<file path="src/rtl/hazard_ctrl_if.sv">
// Pipeline <-> hazard controller bundle: ID/EX/MEM hazard inputs, stall/flush/forward controls out.
// master = pipeline side, slave = hazard_ctrl.
interface hazard_ctrl_if #(
  parameter int CNT_W = 16
);
  logic [4:0]       id_rs;
  logic [4:0]       id_rt;
  logic [1:0]       id_uses;
  logic [4:0]       ex_rd;
  logic             ex_regwrite;
  logic             ex_memread;
  logic [4:0]       mem_rd;
  logic             mem_regwrite;
  logic             mem_memread;
  logic [1:0]       pc_src_req;
  logic             mem_busy;

  logic [1:0]       Frwd1_ID;
  logic [1:0]       Frwd2_ID;
  logic [1:0]       pc_src;
  logic             pc_en;
  logic             if_id_en;
  logic             if_id_flush;
  logic             id_ex_bubble;
  logic             hold_timeout;
  logic [CNT_W-1:0] stall_cnt;
  logic [CNT_W-1:0] flush_cnt;

  modport master (
    output id_rs, id_rt, id_uses, ex_rd, ex_regwrite, ex_memread,
           mem_rd, mem_regwrite, mem_memread, pc_src_req, mem_busy,
    input  Frwd1_ID, Frwd2_ID, pc_src, pc_en, if_id_en, if_id_flush,
           id_ex_bubble, hold_timeout, stall_cnt, flush_cnt
  );

  modport slave (
    input  id_rs, id_rt, id_uses, ex_rd, ex_regwrite, ex_memread,
           mem_rd, mem_regwrite, mem_memread, pc_src_req, mem_busy,
    output Frwd1_ID, Frwd2_ID, pc_src, pc_en, if_id_en, if_id_flush,
           id_ex_bubble, hold_timeout, stall_cnt, flush_cnt
  );
endinterface

</file>
<file path="src/rtl/hazard_ctrl.sv">
// 5-stage pipeline hazard unit: forwarding, load-use stall, redirect flush, memory-hold watchdog.
// Optional feature: define HAZARD_PERF_EN to build the saturating stall/flush counters.
module hazard_ctrl #(
  parameter logic [7:0] HOLD_MAX = 8'd255,
  parameter int         CNT_W    = 16
) (
  input  logic          clk,
  input  logic          reset_n,
  hazard_ctrl_if.slave  hz
);

  typedef enum logic {
    RUN  = 1'b0,
    HOLD = 1'b1
  } state_e;

  state_e     state_q;
  state_e     state_d;
  logic [7:0] hold_cnt_q;
  logic [7:0] hold_cnt_d;
  logic       hold_timeout_q;
  logic       hold_timeout_d;

  logic       load_use;
  logic       pc_en;
  logic       if_id_en;
  logic       if_id_flush;
  logic       id_ex_bubble;
  logic [1:0] pc_src;

  // Per-operand forwarding select and load-use detection; index 0 = rs, 1 = rt.
  genvar gi;
  generate
    for (gi = 0; gi < 2; gi++) begin : g_fwd
      logic [4:0] src;
      logic       used;
      logic       ex_hit;
      logic       mem_hit;
      logic       ld_hit;
      logic [1:0] sel;

      assign src     = (gi == 0) ? hz.id_rs : hz.id_rt;
      assign used    = hz.id_uses[gi];
      assign ex_hit  = used && (src != 5'd0) && (src == hz.ex_rd);
      assign mem_hit = used && (src != 5'd0) && (src == hz.mem_rd);
      assign ld_hit  = ex_hit && hz.ex_regwrite && hz.ex_memread;

      always_comb begin
        sel = 2'd0;
        if (ex_hit && hz.ex_regwrite && !hz.ex_memread) begin
          sel = 2'd1;
        end else if (mem_hit && hz.mem_regwrite) begin
          sel = hz.mem_memread ? 2'd3 : 2'd2;
        end
      end
    end
  endgenerate

  assign hz.Frwd1_ID = g_fwd[0].sel;
  assign hz.Frwd2_ID = g_fwd[1].sel;
  assign load_use    = g_fwd[0].ld_hit | g_fwd[1].ld_hit;

  // A frozen ID keeps presenting its redirect request, so gating it here defers rather than drops it.
  always_comb begin
    pc_en        = 1'b1;
    if_id_en     = 1'b1;
    if_id_flush  = 1'b0;
    id_ex_bubble = 1'b0;
    pc_src       = 2'd0;
    if (hz.mem_busy) begin
      pc_en    = 1'b0;
      if_id_en = 1'b0;
    end else if (load_use) begin
      pc_en        = 1'b0;
      if_id_en     = 1'b0;
      id_ex_bubble = 1'b1;
    end else begin
      pc_src      = hz.pc_src_req;
      if_id_flush = (hz.pc_src_req != 2'd0);
    end
  end

  assign hz.pc_en        = pc_en;
  assign hz.if_id_en     = if_id_en;
  assign hz.if_id_flush  = if_id_flush;
  assign hz.id_ex_bubble = id_ex_bubble;
  assign hz.pc_src       = pc_src;

  always_comb begin
    state_d        = state_q;
    hold_cnt_d     = 8'd0;
    hold_timeout_d = hold_timeout_q;
    case (state_q)
      RUN: begin
        if (hz.mem_busy) begin
          state_d    = HOLD;
          hold_cnt_d = 8'd1;
        end
      end
      HOLD: begin
        if (hz.mem_busy) begin
          hold_cnt_d = (hold_cnt_q >= HOLD_MAX) ? HOLD_MAX : hold_cnt_q + 8'd1;
        end else begin
          state_d = RUN;
        end
      end
      default: begin
        state_d = RUN;
      end
    endcase
    if (hz.mem_busy && (hold_cnt_d == HOLD_MAX)) begin
      hold_timeout_d = 1'b1;
    end
  end

  always_ff @(posedge clk or negedge reset_n) begin
    if (!reset_n) begin
      state_q        <= RUN;
      hold_cnt_q     <= 8'd0;
      hold_timeout_q <= 1'b0;
    end else begin
      state_q        <= state_d;
      hold_cnt_q     <= hold_cnt_d;
      hold_timeout_q <= hold_timeout_d;
    end
  end

  assign hz.hold_timeout = hold_timeout_q;

`ifdef HAZARD_PERF_EN
  logic [CNT_W-1:0] stall_cnt_q;
  logic [CNT_W-1:0] stall_cnt_d;
  logic [CNT_W-1:0] flush_cnt_q;
  logic [CNT_W-1:0] flush_cnt_d;

  always_comb begin
    stall_cnt_d = stall_cnt_q;
    flush_cnt_d = flush_cnt_q;
    if (!pc_en && (stall_cnt_q != {CNT_W{1'b1}})) begin
      stall_cnt_d = stall_cnt_q + {{(CNT_W-1){1'b0}}, 1'b1};
    end
    if (if_id_flush && (flush_cnt_q != {CNT_W{1'b1}})) begin
      flush_cnt_d = flush_cnt_q + {{(CNT_W-1){1'b0}}, 1'b1};
    end
  end

  always_ff @(posedge clk or negedge reset_n) begin
    if (!reset_n) begin
      stall_cnt_q <= '0;
      flush_cnt_q <= '0;
    end else begin
      stall_cnt_q <= stall_cnt_d;
      flush_cnt_q <= flush_cnt_d;
    end
  end

  assign hz.stall_cnt = stall_cnt_q;
  assign hz.flush_cnt = flush_cnt_q;
`else
  assign hz.stall_cnt = '0;
  assign hz.flush_cnt = '0;
`endif

endmodule

</file>
<file path="src/flat_wrapper.sv">
// flat-port wrapper written by rule: the top's interface ports become plain ports
module hazard_ctrl_flat 
#(
  parameter logic [7:0] HOLD_MAX = 8'd255,
  parameter int         CNT_W    = 16
)
  (clk, reset_n, hz_id_rs, hz_id_rt, hz_id_uses, hz_ex_rd, hz_ex_regwrite, hz_ex_memread, hz_mem_rd, hz_mem_regwrite, hz_mem_memread, hz_pc_src_req, hz_mem_busy, hz_Frwd1_ID, hz_Frwd2_ID, hz_pc_src, hz_pc_en, hz_if_id_en, hz_if_id_flush, hz_id_ex_bubble, hz_hold_timeout, hz_stall_cnt, hz_flush_cnt);
  hazard_ctrl_if #(.CNT_W(CNT_W)) hz_i ();
  input  logic clk;
  input  logic reset_n;
  input wire logic [$bits(hz_i.id_rs)-1:0] hz_id_rs;
  input wire logic [$bits(hz_i.id_rt)-1:0] hz_id_rt;
  input wire logic [$bits(hz_i.id_uses)-1:0] hz_id_uses;
  input wire logic [$bits(hz_i.ex_rd)-1:0] hz_ex_rd;
  input wire logic [$bits(hz_i.ex_regwrite)-1:0] hz_ex_regwrite;
  input wire logic [$bits(hz_i.ex_memread)-1:0] hz_ex_memread;
  input wire logic [$bits(hz_i.mem_rd)-1:0] hz_mem_rd;
  input wire logic [$bits(hz_i.mem_regwrite)-1:0] hz_mem_regwrite;
  input wire logic [$bits(hz_i.mem_memread)-1:0] hz_mem_memread;
  input wire logic [$bits(hz_i.pc_src_req)-1:0] hz_pc_src_req;
  input wire logic [$bits(hz_i.mem_busy)-1:0] hz_mem_busy;
  output wire logic [$bits(hz_i.Frwd1_ID)-1:0] hz_Frwd1_ID;
  output wire logic [$bits(hz_i.Frwd2_ID)-1:0] hz_Frwd2_ID;
  output wire logic [$bits(hz_i.pc_src)-1:0] hz_pc_src;
  output wire logic [$bits(hz_i.pc_en)-1:0] hz_pc_en;
  output wire logic [$bits(hz_i.if_id_en)-1:0] hz_if_id_en;
  output wire logic [$bits(hz_i.if_id_flush)-1:0] hz_if_id_flush;
  output wire logic [$bits(hz_i.id_ex_bubble)-1:0] hz_id_ex_bubble;
  output wire logic [$bits(hz_i.hold_timeout)-1:0] hz_hold_timeout;
  output wire logic [$bits(hz_i.stall_cnt)-1:0] hz_stall_cnt;
  output wire logic [$bits(hz_i.flush_cnt)-1:0] hz_flush_cnt;
  assign hz_i.id_rs = hz_id_rs;
  assign hz_i.id_rt = hz_id_rt;
  assign hz_i.id_uses = hz_id_uses;
  assign hz_i.ex_rd = hz_ex_rd;
  assign hz_i.ex_regwrite = hz_ex_regwrite;
  assign hz_i.ex_memread = hz_ex_memread;
  assign hz_i.mem_rd = hz_mem_rd;
  assign hz_i.mem_regwrite = hz_mem_regwrite;
  assign hz_i.mem_memread = hz_mem_memread;
  assign hz_i.pc_src_req = hz_pc_src_req;
  assign hz_i.mem_busy = hz_mem_busy;
  assign hz_Frwd1_ID = hz_i.Frwd1_ID;
  assign hz_Frwd2_ID = hz_i.Frwd2_ID;
  assign hz_pc_src = hz_i.pc_src;
  assign hz_pc_en = hz_i.pc_en;
  assign hz_if_id_en = hz_i.if_id_en;
  assign hz_if_id_flush = hz_i.if_id_flush;
  assign hz_id_ex_bubble = hz_i.id_ex_bubble;
  assign hz_hold_timeout = hz_i.hold_timeout;
  assign hz_stall_cnt = hz_i.stall_cnt;
  assign hz_flush_cnt = hz_i.flush_cnt;
  hazard_ctrl #(.HOLD_MAX(HOLD_MAX), .CNT_W(CNT_W)) u_core (.clk(clk), .reset_n(reset_n), .hz(hz_i));
endmodule
</file>
<file path="config.mk">
export PLATFORM = asap7
export DESIGN_NAME = hazard_ctrl_flat
export DESIGN_NICKNAME = d
export VERILOG_FILES = /design/src/rtl/hazard_ctrl_if.sv /design/src/rtl/hazard_ctrl.sv /design/src/flat_wrapper.sv
export SDC_FILE = /design/constraint.sdc
export NUM_CORES = 1
export LEC_CHECK = 0
export BUFFER_PORTS_ARGS = -buffer_cell BUFx2_ASAP7_75t_R
export CORE_MARGIN = 0.5
export CORE_UTILIZATION = 45
export CORNER = TC
export CTS_CLUSTER_DIAMETER = 30
export DETAILED_ROUTE_END_ITERATION = 8
export GPL_TIMING_DRIVEN = 0
export PLACE_DENSITY_LB_ADDON = 0.2
export RECOVER_POWER = 100
export SLEW_MARGIN = 20
export SYNTH_ARGS = -nofsm -noshare
export SYNTH_HDL_FRONTEND = slang
export SYNTH_SLANG_ARGS = --single-unit
</file>
<file path="constraint.sdc">
# times in ps, capacitances in fF
create_clock -name clk -period 617 [get_ports clk]
set_input_delay 154.25 -clock clk [delete_from_list [all_inputs] [get_ports clk]]
set_output_delay 154.25 -clock clk [all_outputs]
set_load 0.5 [all_outputs]
</file>
Word level (Yosys, flattened, before mapping)
Index checks and enable logic that the tools add are counted.
- bits in registers: 10
- input bits: 31
- output and inout bits: 43
- word-level logic and storage cells: 49
- add/sub/neg operators: 1
- order comparisons: 1
- equal/unequal tests: 5
- mux-type cells: 18
- bitwise operators: 2
- reductions and logical operators: 19
- operators with widths (kind ; number):
    $eq 5x5->1 ; 4
    $mux 8 ; 2
    $pmux 8 s2 ; 1
    $logic_and 1x1->1 ; 15
    $mux 2 ; 6
    $reduce_bool 5->1 ; 2
    $mux 1 ; 9
    $add 8x1->8 const B ; 1
    $eq 8x8->1 const B ; 1
    $ge 8x8->1 const B ; 1
    $reduce_bool 2->1 ; 1
    $logic_not 1->1 ; 1
    $not 1->1 ; 1
    $or 1x1->1 ; 1

Longest topological paths before layout
- word-level depth: 8
- depth in mapped cells: 6
- gate-level depth less buffers: 5

Worst setup path after synthesis
Ideal clock, no wire load.
- path type: in2out
- start point: input hz_id_rt[3]
- end point: output hz_pc_en
- data arrival time: 308.7 ps
- required time: 462.8 ps
- setup slack: 154.1 ps
- cell stages on the path: 6
- path buffers: 1
- path through: XNOR2x1 > AND4x1 > AND5x2 > OAI21x1 > AND2x2 > BUFx2
- word-level cells in the longest chain between the ends: 8
- elaborated cells between the ends (all ways): 9
- those cells by class: eq/ne: 1; mux: 2; bitwise: 1; reduce/logical: 5
- RTL lines (what ; line ; source):
    start, declared ; flat_wrapper.sv:12 ; input wire logic [$bits(hz_i.id_rt)-1:0] hz_id_rt;
    $reduce_bool 5->1 ; hazard_ctrl.sv:44 ; assign ex_hit = used && (src != 5'd0) && (src == hz.ex_rd);
    $logic_and 1x1->1 ; hazard_ctrl.sv:44 ;
    $logic_and 1x1->1 * ; hazard_ctrl.sv:44 ;
    $logic_and 1x1->1 * (2 in a row) ; hazard_ctrl.sv:46 ; assign ld_hit = ex_hit && hz.ex_regwrite && hz.ex_memread;
    $or 1x1->1 * ; hazard_ctrl.sv:61 ; assign load_use = g_fwd[0].ld_hit | g_fwd[1].ld_hit;
    $mux 1 * (2 in a row) ; n/a ;
    end, declared ; flat_wrapper.sv:25 ; output wire logic [$bits(hz_i.pc_en)-1:0] hz_pc_en;
Mark *: on every way between the ends. The rest lies on a longest branch, timed or not.

Worst setup path after layout
- start point: input hz_id_rt[4]
- end point: output hz_pc_en
- word-level cells in the longest chain between the ends: 8
- elaborated cells between the ends (all ways): 9
- those cells by class: eq/ne: 1; mux: 2; bitwise: 1; reduce/logical: 5
- RTL lines (what ; line ; source):
    $reduce_bool 5->1 ; hazard_ctrl.sv:44 ;
    $logic_and 1x1->1 ; hazard_ctrl.sv:44 ;
    $logic_and 1x1->1 * ; hazard_ctrl.sv:44 ;
    $logic_and 1x1->1 * (2 in a row) ; hazard_ctrl.sv:46 ;
    $or 1x1->1 * ; hazard_ctrl.sv:61 ;
    $mux 1 * ; hazard_ctrl.sv:73 ; end else if (load_use) begin
    $mux 1 * ; hazard_ctrl.sv:70 ; if (hz.mem_busy) begin
Marked as above.

==> results.sh <==
export IMPL_outcome="finished, final reports clean"
export IMPL_ctsHoldBuffers=0
export IMPL_timing_hold_violations_final=0
export IMPL_fmax_ghz=1.94
export IMPL_p_sw_frac=0.333
export IMPL_ys_seq_area_frac=0.241
export IMPL_syn_area_per_cell_um2=0.123
export IMPL_synth_cells=128
export IMPL_synth_top_area_cell="DFFASRHQNx1"
export IMPL_dieArea_um2=47.9
export IMPL_area_growth_pct=38.1
export IMPL_setup_tns_ps=0
export IMPL_boundaryPins=74
export IMPL_viasPerCell=5.09
export IMPL_cts_root_buf="BUFx2"
export IMPL_cp_top_family="simple AND/OR/NAND/NOR gates"
export IMPL_finClkSkew_ps=2.57
export IMPL_cts_tree="built"
export IMPL_post_route_period_util=0.834
export IMPL_vdd_drop_max_mv=1.34
export IMPL_netlist_top_cells_count="BUFx2, XNOR2x2, DFFASRHQNx1"
export IMPL_relSlewSlack=0.820
export IMPL_critical_path_class="in -> out"
export IMPL_seq_power_share=0.294
export IMPL_synth_area_um2=15.8
export IMPL_pwr_density_cell_nw_per_um2=2010
export IMPL_ant_nets=0
export IMPL_reg2reg_slack_ps=358
export IMPL_grt_pass1_vias=1319
export IMPL_grt_max_degree=11
export IMPL_path_clk_slew_ps=19
export IMPL_cp_num_cells=8
export IMPL_stdcell_area_um2=21.8
export IMPL_cp_arrival_ps=360
export IMPL_die_y_um=6.92
export IMPL_antenna_cells=0
export IMPL_dpl_cell_area_um2=21.7
export IMPL_hpwl_um=268
export IMPL_dr_pass1_iters=3
export IMPL_cts_setup_buffers=0
export IMPL_drt_wl_total_um=297
export IMPL_cpMaxStageDelayCell="AND5x1"
export IMPL_ys_warn_count=1
export IMPL_critPathCaptureType="output pin"
export IMPL_tightest_slew_ps=57.5
export IMPL_hp_class="reg -> reg"
export IMPL_ys_ff_latch=10
export IMPL_ys_top_cells_by_area="DFFASRHQNx1, BUFx2, XNOR2x2"
export IMPL_rsz0062_at_grt="false"
export IMPL_placementRows=21
export IMPL_vias=1292
export IMPL_first_iter_violations=18
export IMPL_yosysTopAreaCellShare=0.241
export IMPL_reg2reg_depth=5
export IMPL_power_frac_clock=0.256
export IMPL_port_buffers=41
export IMPL_fill_cells=200
export IMPL_wire_per_inst_um=1.17
export IMPL_start_util=0.477
export IMPL_drive_above_1_share=0.509
export IMPL_ys_flop_type="DFFASRHQNx1"
export IMPL_synth_most_common_cell="BUFx2"
export IMPL_clk_latency_ps=39
export IMPL_finalSetupViolations=0
export IMPL_h_tree_depth=1
export IMPL_core_um2=33.1
export IMPL_crit_required_ps=463
export IMPL_drv_cap=0
export IMPL_async_flop_share=1.00
export IMPL_routabilityCongestion=0.508
export IMPL_r2r_start="u_core.hold_cnt_q[0]"
export IMPL_clockBufferDepth=2
export IMPL_cp_buffers_inverters=3
export IMPL_drv_slew=0
export IMPL_regToRegEndpoint="u_core.hz.hold_timeout"
export IMPL_cts_made_buffers=3
export IMPL_start_kind="primary input"
export IMPL_grt_overflow_total=0
export IMPL_p_sw_mw=0.0146
export IMPL_nets=245
export IMPL_startpoint="hz_id_rt[4]"
export IMPL_cts_resized=0
export IMPL_slowest_delay_ps=49
export IMPL_ys_types=27
export IMPL_drc=0
export IMPL_grt_pass1_wl_um=498
export IMPL_cts_sinks=10
export IMPL_track_usage=0.0787
export IMPL_period_minus_slack_ps=514
export IMPL_pwr_share_comb=0.450
export IMPL_path_cells="BUFx2, XNOR2x1, AND4x1, AND5x1, OAI21x1, AND2x2, BUFx2, BUFx2"
export IMPL_die_width_um=6.92
export IMPL_p_leak_nw=17.2
export IMPL_internal_power_mw=0.0291
export IMPL_crit_path_frequent_cell="BUFx2"
export IMPL_worstSetupEndpoint="hz_pc_en"
export IMPL_path_max_fanout=5
-- metal layers --
metal,GRT usage,vias up,wire length [um]
M1,-,519,-
M2,0.158,643,104
M3,0.156,92,138
M4,0.0338,38,30
M5,0.0414,0,24
M6,0,0,0
M7,0,-,0
-- state kept, by name, summed over array words and instances, names as in the netlist --
register                flops
u_core.hz.hold_timeout      1
u_core.state_q              1
u_core.hold_cnt_q           8
-- per-stage QoR --
stage	power, mW	hold slack [ps]	worst slack [ps]	utilization	instances
after detailed placement	0.0328	55.7	104	0.657	251
after global placement	0.0326	55.1	107	0.657	251
after floorplan	0.0259	53.5	154	-	168
final	0.0437	54.4	103	0.658	254
after CTS	0.0437	55.1	104	0.664	254
after global routing	0.0455	55.7	93.6	0.658	254
-- worst min path at each step --
stage,cells after the start,end,startpoint,slack (ps)
3_5_place_dp,1,u_core.hz.hold_timeout,u_core.hz.hold_timeout,56
2_1_floorplan,1,u_core.hz.hold_timeout,u_core.hz.hold_timeout,54
4_1_cts,1,u_core.hz.hold_timeout,u_core.hz.hold_timeout,55
5_1_grt,1,u_core.hz.hold_timeout,u_core.hz.hold_timeout,56
3_3_place_gp,1,u_core.hz.hold_timeout,u_core.hz.hold_timeout,55
6_report,1,u_core.hz.hold_timeout,u_core.hz.hold_timeout,54
-- area by class of cell --
type                       instances  area (um2)  share of cell area
multi-input combinational         74        8.91               0.409
timing repair buffer              41        2.99               0.137
clock buffer                       3       0.219              0.0100
buffer                            33        2.41               0.111
inverter                           9       0.394              0.0181
tap                               42        1.22              0.0563
sequential                        10        3.79               0.174
tie                               42        1.84              0.0844
-- cell families (layout without fill, tap and decap cells) --
logic type	after synthesis	count (layout)	synth area share
buffers and inverters	42	86	0.178
XOR/XNOR	22	22	0.228
AND/OR/NAND/NOR	35	35	0.226
AO/OA/AOI/OAI	17	17	0.123
flip-flops	10	10	0.241
other	2	42	0.00555
-- power by group through the flow --
stage,sequential [mW],clock [mW],combinational [mW]
5_1_grt,0.0129,0.0119,0.0207
3_3_place_gp,0.0132,0,0.0194
3_5_place_dp,0.0132,0,0.0196
4_1_cts,0.0129,0.0113,0.0196
2_1_floorplan,0.0131,0,0.0128
6_report,0.0129,0.0112,0.0197
-- layout by cell type (no fill, tap or decap) --
cell          n
AOI21x1       1
DFFASRHQNx1  10
XNOR2x1       4
NOR3x1        1
OAI21x1       4
AO221x1       1
AND4x1        3
BUFx2        77
NOR2x1        5
OA21x2        5
OR2x2         2
AO22x1        2
OA211x2       3
NAND2x1       6
XOR2x2        6
AND5x1        3
TIELOx1      32
AND3x1        3
OR3x1         4
OR4x1         2
OR5x1         3
XNOR2x2      12
TIEHIx1      10
AO21x1        1
AND2x2        3
INVx1         9
(Power assumes the default switching activity.)
